$ cat src/rtl/control_pipe_sequencer_if.sv
// Control bundle between the control unit, the sequencer and the datapath stage latches.
interface control_pipe_sequencer_if #(
   parameter int REG_AW = 5
);
   // ID-side decoded control and handshake
   logic              ihit;
   logic              dhit;
   logic              id_valid;
   logic              id_RegWEN;
   logic              id_ALUSrc;
   logic              id_ExtOp;
   logic              id_dmemREN;
   logic              id_dmemWEN;
   logic              id_halt;
   logic              id_branch;
   logic              id_lui;
   logic [1:0]        id_tmpPC;
   logic [1:0]        id_RegDest;
   logic [1:0]        id_MemtoReg;
   logic [3:0]        id_ALUOP;
   logic [REG_AW-1:0] id_wsel;
   logic              ex_zero;
   // Sequencer outputs
   logic              id_ready;
   logic              ex_valid;
   logic              ex_ALUSrc;
   logic              ex_ExtOp;
   logic              ex_lui;
   logic [3:0]        ex_ALUOP;
   logic [1:0]        ex_tmpPC;
   logic [1:0]        ex_RegDest;
   logic              mem_dmemREN;
   logic              mem_dmemWEN;
   logic              wb_RegWEN;
   logic [1:0]        wb_MemtoReg;
   logic [REG_AW-1:0] wb_wsel;
   logic              pc_stall;
   logic              flush;
   logic              halt;

   modport master (
      output ihit, dhit, id_valid, id_RegWEN, id_ALUSrc, id_ExtOp, id_dmemREN, id_dmemWEN,
             id_halt, id_branch, id_lui, id_tmpPC, id_RegDest, id_MemtoReg, id_ALUOP, id_wsel,
             ex_zero,
      input  id_ready, ex_valid, ex_ALUSrc, ex_ExtOp, ex_lui, ex_ALUOP, ex_tmpPC, ex_RegDest,
             mem_dmemREN, mem_dmemWEN, wb_RegWEN, wb_MemtoReg, wb_wsel, pc_stall, flush, halt
   );

   modport slave (
      input  ihit, dhit, id_valid, id_RegWEN, id_ALUSrc, id_ExtOp, id_dmemREN, id_dmemWEN,
             id_halt, id_branch, id_lui, id_tmpPC, id_RegDest, id_MemtoReg, id_ALUOP, id_wsel,
             ex_zero,
      output id_ready, ex_valid, ex_ALUSrc, ex_ExtOp, ex_lui, ex_ALUOP, ex_tmpPC, ex_RegDest,
             mem_dmemREN, mem_dmemWEN, wb_RegWEN, wb_MemtoReg, wb_wsel, pc_stall, flush, halt
   );
endinterface

$ cat src/rtl/control_pipe_sequencer.sv
// Carries decoded control from ID through EX/MEM/WB, stalling on data-memory wait,
// squashing on a taken branch and draining to a sticky halt.
module control_pipe_sequencer #(
   parameter int REG_AW = 5
) (
   input logic                       CLK,
   input logic                       RST,
   control_pipe_sequencer_if.slave   bus
);

   typedef struct packed {
      logic              regWen;
      logic              aluSrc;
      logic              extOp;
      logic              memRen;
      logic              memWen;
      logic              isHalt;
      logic              isBranch;
      logic              isLui;
      logic [1:0]        tmpPc;
      logic [1:0]        regDest;
      logic [1:0]        memToReg;
      logic [3:0]        aluOp;
      logic [REG_AW-1:0] wsel;
   } exCtrl_t;

   typedef struct packed {
      logic              regWen;
      logic              memRen;
      logic              memWen;
      logic              isHalt;
      logic [1:0]        memToReg;
      logic [REG_AW-1:0] wsel;
   } memCtrl_t;

   typedef struct packed {
      logic              regWen;
      logic              isHalt;
      logic [1:0]        memToReg;
      logic [REG_AW-1:0] wsel;
   } wbCtrl_t;

   logic     exV, memV, wbV;
   exCtrl_t  exR;
   memCtrl_t memR;
   wbCtrl_t  wbR;
   logic     haltPending, haltSticky;

   logic     memBusy, adv, taken, flushNow, haltNow, idOpen, accept;
   exCtrl_t  idBundle;

   // Stall/flush/accept decisions for this cycle
   always_comb begin
      memBusy  = memV & (memR.memRen | memR.memWen) & ~bus.dhit;
      adv      = ~memBusy;
      taken    = exV & exR.isBranch & bus.ex_zero;
      // a taken branch stuck behind a busy MEM waits in EX until the dhit cycle
      flushNow = taken & adv;
      // WB holding a valid halt raises halt in that very cycle so the slot never writes
      haltNow  = haltSticky | (wbV & wbR.isHalt);
      // reset gating keeps id_ready low while RST is held
      idOpen   = adv & ~haltPending & ~flushNow & ~RST;
      accept   = bus.id_valid & bus.ihit & idOpen;

      idBundle.regWen   = bus.id_RegWEN;
      idBundle.aluSrc   = bus.id_ALUSrc;
      idBundle.extOp    = bus.id_ExtOp;
      idBundle.memRen   = bus.id_dmemREN;
      idBundle.memWen   = bus.id_dmemWEN;
      idBundle.isHalt   = bus.id_halt;
      idBundle.isBranch = bus.id_branch;
      idBundle.isLui    = bus.id_lui;
      idBundle.tmpPc    = bus.id_tmpPC;
      idBundle.regDest  = bus.id_RegDest;
      idBundle.memToReg = bus.id_MemtoReg;
      idBundle.aluOp    = bus.id_ALUOP;
      idBundle.wsel     = bus.id_wsel;
   end

   // Stage registers: advance together, or hold EX/MEM and bubble WB while MEM waits
   always_ff @(posedge CLK) begin
      if (RST) begin
         exV         <= 1'b0;
         memV        <= 1'b0;
         wbV         <= 1'b0;
         exR         <= '0;
         memR        <= '0;
         wbR         <= '0;
         haltPending <= 1'b0;
         haltSticky  <= 1'b0;
      end else if (haltNow) begin
         // frozen until reset; nothing is left in flight
         exV        <= 1'b0;
         memV       <= 1'b0;
         wbV        <= 1'b0;
         exR        <= '0;
         memR       <= '0;
         wbR        <= '0;
         haltSticky <= 1'b1;
      end else begin
         if (adv) begin
            exV           <= accept;
            exR           <= accept ? idBundle : '0;
            memV          <= exV;
            memR.regWen   <= exR.regWen;
            memR.memRen   <= exR.memRen;
            memR.memWen   <= exR.memWen;
            memR.isHalt   <= exR.isHalt;
            memR.memToReg <= exR.memToReg;
            memR.wsel     <= exR.wsel;
            wbV           <= memV;
            wbR.regWen    <= memR.regWen;
            wbR.isHalt    <= memR.isHalt;
            wbR.memToReg  <= memR.memToReg;
            wbR.wsel      <= memR.wsel;
         end else begin
            // the stalled MEM instruction must not write twice
            wbV <= 1'b0;
            wbR <= '0;
         end
         if (accept && bus.id_halt) haltPending <= 1'b1;
      end
   end

   // Output drive
   always_comb begin
      bus.id_ready    = idOpen;
      bus.ex_valid    = exV;
      bus.ex_ALUSrc   = exR.aluSrc;
      bus.ex_ExtOp    = exR.extOp;
      bus.ex_lui      = exR.isLui;
      bus.ex_ALUOP    = exR.aluOp;
      bus.ex_tmpPC    = exR.tmpPc;
      bus.ex_RegDest  = exR.regDest;
      bus.mem_dmemREN = memV & memR.memRen;
      bus.mem_dmemWEN = memV & memR.memWen;
      bus.wb_RegWEN   = wbV & wbR.regWen & ~haltNow;
      bus.wb_MemtoReg = wbR.memToReg;
      bus.wb_wsel     = wbR.wsel;
      bus.pc_stall    = memBusy | ~bus.ihit | haltPending | haltNow;
      bus.flush       = flushNow;
      bus.halt        = haltNow;
   end

endmodule

$ cat src/flat_wrapper.sv
// flat-port wrapper written by rule: the top's interface ports become plain ports
module control_pipe_sequencer_flat 
#(
   parameter int REG_AW = 5
)
  (CLK, RST, bus_ihit, bus_dhit, bus_id_valid, bus_id_RegWEN, bus_id_ALUSrc, bus_id_ExtOp, bus_id_dmemREN, bus_id_dmemWEN, bus_id_halt, bus_id_branch, bus_id_lui, bus_id_tmpPC, bus_id_RegDest, bus_id_MemtoReg, bus_id_ALUOP, bus_id_wsel, bus_ex_zero, bus_id_ready, bus_ex_valid, bus_ex_ALUSrc, bus_ex_ExtOp, bus_ex_lui, bus_ex_ALUOP, bus_ex_tmpPC, bus_ex_RegDest, bus_mem_dmemREN, bus_mem_dmemWEN, bus_wb_RegWEN, bus_wb_MemtoReg, bus_wb_wsel, bus_pc_stall, bus_flush, bus_halt);
  control_pipe_sequencer_if #(.REG_AW(REG_AW)) bus_i ();
  input logic CLK;
  input logic RST;
  input wire logic [$bits(bus_i.ihit)-1:0] bus_ihit;
  input wire logic [$bits(bus_i.dhit)-1:0] bus_dhit;
  input wire logic [$bits(bus_i.id_valid)-1:0] bus_id_valid;
  input wire logic [$bits(bus_i.id_RegWEN)-1:0] bus_id_RegWEN;
  input wire logic [$bits(bus_i.id_ALUSrc)-1:0] bus_id_ALUSrc;
  input wire logic [$bits(bus_i.id_ExtOp)-1:0] bus_id_ExtOp;
  input wire logic [$bits(bus_i.id_dmemREN)-1:0] bus_id_dmemREN;
  input wire logic [$bits(bus_i.id_dmemWEN)-1:0] bus_id_dmemWEN;
  input wire logic [$bits(bus_i.id_halt)-1:0] bus_id_halt;
  input wire logic [$bits(bus_i.id_branch)-1:0] bus_id_branch;
  input wire logic [$bits(bus_i.id_lui)-1:0] bus_id_lui;
  input wire logic [$bits(bus_i.id_tmpPC)-1:0] bus_id_tmpPC;
  input wire logic [$bits(bus_i.id_RegDest)-1:0] bus_id_RegDest;
  input wire logic [$bits(bus_i.id_MemtoReg)-1:0] bus_id_MemtoReg;
  input wire logic [$bits(bus_i.id_ALUOP)-1:0] bus_id_ALUOP;
  input wire logic [$bits(bus_i.id_wsel)-1:0] bus_id_wsel;
  input wire logic [$bits(bus_i.ex_zero)-1:0] bus_ex_zero;
  output wire logic [$bits(bus_i.id_ready)-1:0] bus_id_ready;
  output wire logic [$bits(bus_i.ex_valid)-1:0] bus_ex_valid;
  output wire logic [$bits(bus_i.ex_ALUSrc)-1:0] bus_ex_ALUSrc;
  output wire logic [$bits(bus_i.ex_ExtOp)-1:0] bus_ex_ExtOp;
  output wire logic [$bits(bus_i.ex_lui)-1:0] bus_ex_lui;
  output wire logic [$bits(bus_i.ex_ALUOP)-1:0] bus_ex_ALUOP;
  output wire logic [$bits(bus_i.ex_tmpPC)-1:0] bus_ex_tmpPC;
  output wire logic [$bits(bus_i.ex_RegDest)-1:0] bus_ex_RegDest;
  output wire logic [$bits(bus_i.mem_dmemREN)-1:0] bus_mem_dmemREN;
  output wire logic [$bits(bus_i.mem_dmemWEN)-1:0] bus_mem_dmemWEN;
  output wire logic [$bits(bus_i.wb_RegWEN)-1:0] bus_wb_RegWEN;
  output wire logic [$bits(bus_i.wb_MemtoReg)-1:0] bus_wb_MemtoReg;
  output wire logic [$bits(bus_i.wb_wsel)-1:0] bus_wb_wsel;
  output wire logic [$bits(bus_i.pc_stall)-1:0] bus_pc_stall;
  output wire logic [$bits(bus_i.flush)-1:0] bus_flush;
  output wire logic [$bits(bus_i.halt)-1:0] bus_halt;
  assign bus_i.ihit = bus_ihit;
  assign bus_i.dhit = bus_dhit;
  assign bus_i.id_valid = bus_id_valid;
  assign bus_i.id_RegWEN = bus_id_RegWEN;
  assign bus_i.id_ALUSrc = bus_id_ALUSrc;
  assign bus_i.id_ExtOp = bus_id_ExtOp;
  assign bus_i.id_dmemREN = bus_id_dmemREN;
  assign bus_i.id_dmemWEN = bus_id_dmemWEN;
  assign bus_i.id_halt = bus_id_halt;
  assign bus_i.id_branch = bus_id_branch;
  assign bus_i.id_lui = bus_id_lui;
  assign bus_i.id_tmpPC = bus_id_tmpPC;
  assign bus_i.id_RegDest = bus_id_RegDest;
  assign bus_i.id_MemtoReg = bus_id_MemtoReg;
  assign bus_i.id_ALUOP = bus_id_ALUOP;
  assign bus_i.id_wsel = bus_id_wsel;
  assign bus_i.ex_zero = bus_ex_zero;
  assign bus_id_ready = bus_i.id_ready;
  assign bus_ex_valid = bus_i.ex_valid;
  assign bus_ex_ALUSrc = bus_i.ex_ALUSrc;
  assign bus_ex_ExtOp = bus_i.ex_ExtOp;
  assign bus_ex_lui = bus_i.ex_lui;
  assign bus_ex_ALUOP = bus_i.ex_ALUOP;
  assign bus_ex_tmpPC = bus_i.ex_tmpPC;
  assign bus_ex_RegDest = bus_i.ex_RegDest;
  assign bus_mem_dmemREN = bus_i.mem_dmemREN;
  assign bus_mem_dmemWEN = bus_i.mem_dmemWEN;
  assign bus_wb_RegWEN = bus_i.wb_RegWEN;
  assign bus_wb_MemtoReg = bus_i.wb_MemtoReg;
  assign bus_wb_wsel = bus_i.wb_wsel;
  assign bus_pc_stall = bus_i.pc_stall;
  assign bus_flush = bus_i.flush;
  assign bus_halt = bus_i.halt;
  control_pipe_sequencer #(.REG_AW(REG_AW)) u_core (.CLK(CLK), .RST(RST), .bus(bus_i));
endmodule
$ cat config.mk
export PLATFORM = asap7
export DESIGN_NAME = control_pipe_sequencer_flat
export DESIGN_NICKNAME = d
export VERILOG_FILES = /design/src/rtl/control_pipe_sequencer_if.sv /design/src/rtl/control_pipe_sequencer.sv /design/src/flat_wrapper.sv
export SDC_FILE = /design/constraint.sdc
export NUM_CORES = 1
export LEC_CHECK = 0
export ABC_AREA = 1
export BUFFER_PORTS_ARGS = -buffer_cell BUFx4_ASAP7_75t_R
export CAP_MARGIN = 20
export CORE_MARGIN = 1
export CORE_UTILIZATION = 51
export CORNER = BC
export CTS_BUF_LIST = BUFx8_ASAP7_75t_R
export CTS_CLUSTER_SIZE = 14
export DETAILED_ROUTE_END_ITERATION = 8
export PLACE_DENSITY_LB_ADDON = 0.25
export RECOVER_POWER = 50
export SLEW_MARGIN = 40
export SYNTH_ARGS = -nofsm -noshare
export SYNTH_HDL_FRONTEND = slang
export SYNTH_SLANG_ARGS = --single-unit
$ cat constraint.sdc
# times in ps, capacitances in fF
create_clock -name CLK -period 171 [get_ports CLK]
set_clock_uncertainty 10 [all_clocks]
set_input_delay 34.2 -clock CLK [delete_from_list [all_inputs] [get_ports CLK]]
set_output_delay 34.2 -clock CLK [all_outputs]
set_load 3 [all_outputs]
==> results of run 1 <==
[timing repair]
| item | in CTS | in global routing |
|---|---|---|
| pin swaps | 5 | 2 |
| endpoints found under the setup margin | 20 | 40 |
| gates resized for setup | 16 | 12 |
| gates cloned | 0 | 2 |
| setup buffers | 10 | 7 |
[power by group through the flow]
| stage | logic [mW] | registers [mW] | clock network (mW) |
|---|---|---|---|
| floorplan | 0.0527 | 0.447 | 0 |
| global placement | 0.0943 | 0.447 | 0 |
| detailed placement | 0.0946 | 0.448 | 0 |
| CTS | 0.101 | 0.433 | 0.303 |
| global route | 0.108 | 0.433 | 0.314 |
| finish | 0.105 | 0.433 | 0.299 |
[metal layers]
layer | GRT usage (%) | wire, um
M6 | 0 | 0
M3 | 12.3 | 253
M4 | 3.64 | 49
M7 | 0 | 0
M2 | 14.3 | 207
M5 | 2.97 | 28
[per-stage QoR]
stage / TNS (ps) / std cells / hold slack [ps]
2_1_floorplan: -32.3 / 242 / 19.8
3_3_place_gp: -82.9 / 343 / 26.0
3_5_place_dp: -79.3 / 343 / 26.2
4_1_cts: -110 / 359 / 8.06
5_1_grt: -244 / 365 / 7.32
6_report: -146 / 365 / 8.14
[state kept, by name, indices dropped and copies added, names as in the netlist]
| name | count |
|---|---|
| u_core.exR | 12 |
| u_core.memR | 11 |
| u_core.bus.wb_wsel | 5 |
| u_core.bus.ex_ALUOP | 4 |
| u_core.bus.ex_RegDest | 2 |
| u_core.bus.ex_tmpPC | 2 |
| u_core.bus.wb_MemtoReg | 2 |
| u_core.wbR | 2 |
| u_core.bus.ex_ALUSrc | 1 |
| u_core.bus.ex_ExtOp | 1 |
| u_core.bus.ex_lui | 1 |
| u_core.bus.ex_valid | 1 |
| u_core.haltPending | 1 |
| u_core.haltSticky | 1 |
| u_core.memV | 1 |
| u_core.wbV | 1 |
[worst paths after layout]
path / depth (start not counted) / endpoint / from / slack [ps]
worst min register to register: 1 / u_core.memR[6] / u_core.memR[6] / 27
worst min-delay path: 3 / u_core.exR[2] / bus_id_wsel[2] / 8
worst max-delay path: 5 / bus_flush / u_core.memV / -38
worst max register to register: 7 / u_core.bus.ex_ExtOp / u_core.memV / -3
[cells in the final DEF, fill, tap and decap left out, types with 10 or more instances in the layout]
cell type  instances
BUFx6f            11
NAND3x1           22
BUFx3             21
OA21x2            13
AOI21x1           26
DFFHQNx1          48
AND3x1            10
NAND2x1           25
BUFx4             47
INVx1             44
[critical path, cell delays in order, from the launching register on]
cell      delay (ps)
DFFHQNx1          46
BUFx3             19
NOR2x2             8
OAI21x1           13
AND4x1            25
BUFx4f            15
[final cells by class]
cell class | count | share of cell area, %
clock buffer | 5 | 2.07
inverter | 45 | 4.75
multi-input combinational | 121 | 33.1
clock inverter | 3 | 0.654
timing repair buffer | 87 | 22.5
tap | 56 | 3.86
sequential | 48 | 33.0
[kinds of logic (layout without fill, tap and decap cells)]
group,after synthesis,count (layout),share of synthesized area [%]
buf+inv,73,140,12.9
simple gates,71,71,25.1
compound gates,50,50,18.0
flops,48,48,44.1
==> results.txt, run 1 <==
sequential share of power -> 51.8%
row cnt -> 28
clk buf depth -> 2
Reg area -> 14.0 um^2
Slew HR -> 86.1%
NetSw -> 0.208 mW
clock period minus worst slack -> 209 ps
PwrDens -> 19800 mW/mm^2
1st-pass router iterations -> 2
fin. max-slew vios -> 0
Die X -> 9.89 um
initial drt markers -> 23
Peak Freq -> 4780 MHz
final-stage net count -> 337
Reg clk slew, reported paths -> 15 ps
Syn Area/Cell -> 0.131 um^2
die height -> 9.89 um
number of global-route vias before repair -> 2001
largest net degree at the start of global routing -> 25
Post-synth top cells -> 48 x DFFHQNx1, 44 x INVx1, 26 x AOI21x1, 26 x NAND2x1, 24 x BUFx2
critical path launch point type -> register
core area -> 59.2 um^2
Area Overhead vs Synth -> 33.4%
peak supply drop -> 5.09 mV
LEAKAGE -> 28.6 nW
synth top area cells -> DFFHQNx1 44%, NAND3x1 11%, AOI21x1 9.6%
root buf cell -> BUFx8
DR WL/cell -> 1.47 um
port bufs -> 54
failing checks -> setup timing
async set or reset register ratio after synthesis -> 0%
RSZ-0062 raised after global routing -> true
crit path max fanout -> 3
Yosys top cell by area -> DFFHQNx1
Sw Ratio -> 24.9%
DP Worst Slack -> -7.49 ps
Global Route Usage Sum -> 6.74%
most frequent cell after synthesis -> DFFHQNx1
CP endpoint kind -> output port
CTS H-tree depth -> 2
required time worst endpoint -> 127 ps
Tcrit/Tclk final -> 122%
hpwl dp -> 369 um
Clk Latency, worst-skew pair -> 38 ps
multi-input logic area -> 14.0 um^2
Least-Margin Pin Slew -> 44.4 ps
GRT Residual Overflow -> 0
effective utilization at floorplan -> 53.6%
Mapped Cells -> 242
layout cell share with drive strength beyond 1 -> 38.8%
total number of vias -> 2104
placer congestion estimate -> 0.513
post-synth net total -> 271
post-route design area -> 42.4 um^2
Combinational Power Share -> 12.6%
Fin. Hold Viols -> 0
dominant synthesized flop cell -> DFFHQNx1
DRT antenna net count -> 0
max-cap viol count -> 0
hold crit path type -> input pin to register
Yosys warnings -> 1
clk sink count -> 48
run status -> finished, violations left
final worst slack -> -38.2 ps
diodes inserted -> 0
setup violators final -> 19
I/O pin total -> 55
WP data arrival -> 165 ps
P_int -> 0.629 mW
DRC viols -> 0
Finished Core Util -> 71.6%
clock share of power -> 35.7%
register area share after synthesis -> 44.1%
first-pass GRT wire length -> 851 um
Post-DP Area -> 38.9 um^2
drt total wl -> 538 um
Vias/cell -> 5.76
Fill cells -> 303
CTS tree -> done
Power Total -> 0.837 mW
CP Class -> register to output port
cell area after synthesis -> 31.8 um^2
library cells used by synthesis -> 22
CTS Hold Bufs -> 0
Inserted Clock Buffers -> 5
Synth top area share -> 44.1%
Die Area -> 97.8 um^2
Yosys reg bits -> 48
No activity file was read; power rests on OpenSTA's default activity.
==> run 2, diff against run 1 <==
- HOLD_SLACK_MARGIN: default -> 12.0
==> run 2 against run 1 <==
Compared with the run above: the run still ends with setup timing unresolved; maximum frequency up 0.11%; wire length up 2.4%; total power up 1.5%; core utilization up 3.0 points; non-clock buffer count up 24; sequential cell count unchanged; via count up 3.9%; largest power group unchanged; die area unchanged.
==> results.txt, run 2 (synthesized netlist as in run 1, its figures left out) <==
Largest register FFs -> 12 (unchanged)
CP max stage delay -> 46 ps (about the same)
most frequent cells in the layout -> 48 x DFFHQNx1, 47 x BUFx4, 44 x INVx1, 26 x AOI21x1, 26 x BUFx2
LEAKAGE -> 29.6 nW (+3.7%)
failing checks -> setup timing
max-cap viol count -> 0 (unchanged)
CP endpoint kind -> output port
final worst slack -> -37.9 ps (+0.237 ps)
CP Depth -> 5 (unchanged)
Die X -> 9.89 um (unchanged)
Reg with most FFs -> u_core.exR
run status -> finished, violations left
FF-to-FF path depth -> 7 (unchanged)
number of global-route vias before repair -> 2083 (+4.1%)
final-stage net count -> 361 (+7.1%)
CP Class -> register to output port
Hold Crit Depth -> 4 (+1)
critical path launch point type -> register
port bufs -> 54 (unchanged)
layout cell share with drive strength beyond 1 -> 43.2% (+4.4 points)
required time worst endpoint -> 127 ps (about the same)
WP buf/inv -> 2 (unchanged)
Vias/cell -> 5.62 (-2.5%)
1st-pass router iterations -> 2 (unchanged)
DR WL/cell -> 1.42 um (-3.9%)
RSZ-0062 raised after global routing -> true
setup violators final -> 14 (-5)
effective utilization at floorplan -> 53.6% (unchanged)
reg-to-reg startpoint -> u_core.memV
Global Route Usage Sum -> 6.99% (+0.25 points)
Slew HR -> 86.0% (-0.11 points)
Die Area -> 97.8 um^2 (unchanged)
diodes inserted -> 0 (unchanged)
Area Overhead vs Synth -> 38.9%
worst hold slack -> 18.9 ps (+10.8 ps)
min-delay src -> bus_id_lui
setup_tns -> -130 ps (+15.9 ps)
DRC viols -> 0 (unchanged)
Post-DP Area -> 38.9 um^2 (unchanged)
row cnt -> 28 (unchanged)
WP data arrival -> 165 ps (about the same)
worst-path cell chain -> BUFx3 > NOR2x2 > OAI21x1 > AND4x1 > BUFx4f
GRT Residual Overflow -> 0 (unchanged)
core area -> 59.2 um^2 (unchanged)
clk buf depth -> 2 (unchanged)
DP Worst Slack -> -7.49 ps (unchanged)
Clk Latency, worst-skew pair -> 38 ps (about the same)
Least-Margin Pin Slew -> 44.7 ps (+0.361 ps)
total number of vias -> 2186 (+3.9%)
Fill cells -> 287 (-5.3%)
die height -> 9.89 um (unchanged)
PwrDens -> 19300 mW/mm^2 (-2.5%)
Peak Freq -> 4790 MHz (+0.11%)
placer congestion estimate -> 0.513 (unchanged)
DRT antenna net count -> 0 (unchanged)
CP Launch Point -> u_core.memV
initial drt markers -> 15 (-35%)
crit path max fanout -> 3 (unchanged)
post-route design area -> 44.1 um^2 (+4.1%)
crit path max-delay cell type -> DFFHQNx1
Inserted Clock Buffers -> 5 (unchanged)
peak supply drop -> 5.33 mV (+4.7%)
hpwl dp -> 369 um (unchanged)
root buf cell -> BUFx8
first-pass GRT wire length -> 889 um (+4.5%)
hold crit path type -> input pin to register
Power Total -> 0.849 mW (+1.5%)
Top delay family on crit path -> flip-flops
CTS tree -> done
fin. max-slew vios -> 0 (unchanged)
most common cell after layout, fill and taps aside -> DFFHQNx1
clock period minus worst slack -> 209 ps (-0.237 ps)
Fin. Hold Viols -> 0 (unchanged)
Reg clk slew, reported paths -> 16 ps (about the same)
clk sink count -> 48 (unchanged)
CTS H-tree depth -> 2 (unchanged)
largest net degree at the start of global routing -> 25 (unchanged)
I/O pin total -> 55 (unchanged)
Tcrit/Tclk final -> 122% (-0.14 points)
drt total wl -> 551 um (+2.4%)
[run 2: cell count changes in the layout (fill, tap and decap cells not counted)]
cell,change
BUFx2,+24
[run 2: final timing paths]
| path | slack, ps | to |
|---|---|---|
| worst max-delay path | -38 | bus_flush |
| worst min-delay path | 19 | u_core.bus.ex_lui |
| worst max register to register | -2 | u_core.bus.ex_ALUSrc |
| worst min register to register | 27 | u_core.memR[6] |
[run 2: final cells by class]
cell class / instances / area (um^2) / share of cell area (%)
Clock buffer: 5 / 0.875 / 1.98
Clock inverter: 3 / 0.277 / 0.628
Inverter: 45 / 2.01 / 4.56
Multi-Input combinational cell: 121 / 14.0 / 31.8
Sequential cell: 48 / 14.0 / 31.7
Tap cell: 56 / 1.63 / 3.70
Timing Repair Buffer: 111 / 11.3 / 25.6
[run 2: what timing repair did]
| action | CTS | global route |
|---|---|---|
| cloned | 0 | 2 |
| hold buffers | 24 | 0 |
| endpoints found under the hold margin | 24 | 0 |
| gates resized for setup | 16 | 12 |
| pin swaps | 5 | 2 |
| setup buffers | 10 | 7 |
| setup endpoints to repair | 20 | 41 |
[run 2: where the power goes]
group          total (mW)  internal (mW)  switching, mW
registers           0.433          0.431        0.00233
logic               0.117         0.0618         0.0551
clock network       0.300          0.145          0.154
[run 2: worst register-to-register path, stage delays in order, from the launching register on]
cell	delay, ps
DFFHQNx1	45
AOI211x1	19
BUFx3	19
BUFx3	14
BUFx6f	19
BUFx6f	23
NAND2x1	9
AOI21x1	8
[run 2: per-layer routing]
metal,track usage (%),routed length [um]
M7,0,0
M3,13.0,263
M6,0,0
M2,15.0,209
M4,3.51,49
M5,2.89,28
[run 2: metrics by stage]
step	std cells	utilization, %
finish	389	74.5
CTS	383	72.8
detailed placement	343	65.7
global placement	343	65.7
floorplan	242	-
global route	389	74.5
==> run 3, diff against run 2 <==
- MAX_ROUTING_LAYER: default -> M5
- SKIP_CTS_REPAIR_TIMING: default -> 1
==> run 3 against run 2 <==
Compared with the run above: the flow still finishes with violations (setup timing); largest power group unchanged; largest cell class is now sequential cells; worst setup slack lost 4.7 ps; sequential cell count is the same; highest routed layer unchanged; die area stayed put.
==> results.txt, run 3 (synthesized netlist as in run 1, its figures left out) <==
run status -> finished, violations left
failing checks -> setup timing
drt total wl -> 545 um (-1.1%)
most common cell after layout, fill and taps aside -> DFFHQNx1
LEAKAGE -> 29.3 nW (-1.2%)
max-cap viol count -> 0 (unchanged)
clock period minus worst slack -> 214 ps (+4.70 ps)
root buf cell -> BUFx8
layout cell share with drive strength beyond 1 -> 42.6% (-0.65 points)
Fin. Hold Viols -> 0 (unchanged)
peak supply drop -> 5.99 mV (+12%)
Die X -> 9.89 um (unchanged)
worst hold slack -> 20.0 ps (+1.11 ps)
initial drt markers -> 42 (+27)
Least-Margin Pin Slew -> 43.1 ps (-1.66 ps)
routed wire length on M4 -> 39 um (-20%)
setup_tns -> -155 ps (-24.6 ps)
Clk Latency, worst-skew pair -> 38 ps (about the same)
Largest register FFs -> 12 (unchanged)
row cnt -> 28 (unchanged)
Slew HR -> 86.5% (+0.52 points)
Global Route Usage Sum -> 8.57% (+1.6 points)
hpwl dp -> 373 um (+1.2%)
crit path max fanout -> 3 (unchanged)
clock share of power -> 35.3% (about the same)
clk sink count -> 48 (unchanged)
Die Area -> 97.8 um^2 (unchanged)
RSZ-0062 raised after global routing -> true
DRT antenna net count -> 0 (unchanged)
M2 wire length -> 216 um (+3.3%)
fin. max-slew vios -> 0 (unchanged)
largest net degree at the start of global routing -> 25 (unchanged)
most frequent cells in the layout -> 48 x DFFHQNx1, 46 x BUFx4, 44 x INVx1, 26 x AOI21x1, 25 x NAND2x1
Vias/cell -> 5.44 (-3.3%)
clk buf depth -> 2 (unchanged)
1st-pass router iterations -> 4 (+2)
Reg clk slew, reported paths -> 15 ps (about the same)
Inserted Clock Buffers -> 5 (unchanged)
CP Class -> register to output port
GRT Residual Overflow -> 0 (unchanged)
Area Overhead vs Synth -> 37.9%
Reg area -> 14.0 um^2 (unchanged)
NetSw -> 0.213 mW (+0.52%)
critical path launch point type -> register
Reg with most FFs -> u_core.exR
placer congestion estimate -> 0.555 (+8.2%)
first-pass GRT wire length -> 840 um (-5.5%)
final worst slack -> -42.6 ps (-4.70 ps)
multi-input logic area -> 13.9 um^2 (-0.93%)
DRC viols -> 0 (unchanged)
port bufs -> 54 (unchanged)
required time worst endpoint -> 127 ps (about the same)
die height -> 9.89 um (unchanged)
core area -> 59.2 um^2 (unchanged)
sequential share of power -> 50.8% (-0.2 points)
PwrDens -> 19400 mW/mm^2 (+0.96%)
CTS H-tree depth -> 2 (unchanged)
number of global-route vias before repair -> 2043 (-1.9%)
Peak Freq -> 4680 MHz (-2.2%)
DR WL/cell -> 1.41 um (-0.58%)
WP data arrival -> 169 ps (+5 ps)
Fill cells -> 280 (-2.4%)
I/O pin total -> 55 (unchanged)
CP endpoint kind -> output port
Sw Ratio -> 25.0% (+0.065 points)
Tcrit/Tclk final -> 125% (+2.7 points)
hold crit path type -> input pin to register
diodes inserted -> 0 (unchanged)
Power Total -> 0.852 mW (+0.26%)
setup violators final -> 14 (unchanged)
effective utilization at floorplan -> 53.6% (unchanged)
CTS tree -> done
final-stage net count -> 359 (-0.55%)
total number of vias -> 2104 (-3.8%)
P_int -> 0.639 mW (+0.17%)
WL M3 -> 261 um (-0.76%)
Combinational Power Share -> 13.9% (about the same)
[run 3: worst paths after layout]
check | startpoint | to | slack [ps] | cells past startpoint
worst max register to register | u_core.wbV | u_core.memR[10] | -3 | 7
worst max-delay path | u_core.memR[9] | bus_pc_stall | -43 | 4
worst min register to register | u_core.memR[4] | u_core.memR[4] | 27 | 1
worst min-delay path | bus_id_ALUOP[0] | u_core.bus.ex_ALUOP[0] | 20 | 4
[run 3: layout make-up]
type | instances | area share [%]
flip-flops and latches | 48 | 32.0
multi-input cells | 121 | 31.8
repair buffers | 109 | 25.3
inverters | 45 | 4.63
well taps | 56 | 3.73
clock buffers | 5 | 2.00
clock inverters | 3 | 0.632
[run 3: power by group through the flow]
stage                     Combinational, mW  Sequential (mW)  Clock [mW]
after floorplan                      0.0527            0.447           0
final                                 0.118            0.433       0.301
after global routing                  0.122            0.433       0.313
after global placement               0.0946            0.447           0
after CTS                            0.0951            0.433       0.305
after detailed placement             0.0949            0.447           0
[run 3: critical path, cell delays in order (launching register included)]
cell,delay (ps)
DFFHQNx1,41
AOI211x1,28
BUFx3,23
OR4x1,24
BUFx4f,15
[run 3: through the flow]
step / setup WS, ps / instances / utilization [%] / cell area [um^2]
2_1_floorplan: -18.6 / 242 / - / 31.9
3_3_place_gp: -6.80 / 344 / 65.8 / 39.0
3_5_place_dp: -6.50 / 344 / 65.8 / 39.0
4_1_cts: -48.7 / 352 / 67.8 / 40.1
5_1_grt: -46.9 / 387 / 74.0 / 43.8
6_report: -42.6 / 387 / 74.0 / 43.8
[run 3: metal layers]
layer / share of wire, % / global-route usage (%)
M2: 40 / 14.7
M3: 48 / 12.4
M4: 7.2 / 2.32
M5: 5.1 / 2.89
M6: 0 / -
M7: 0 / -
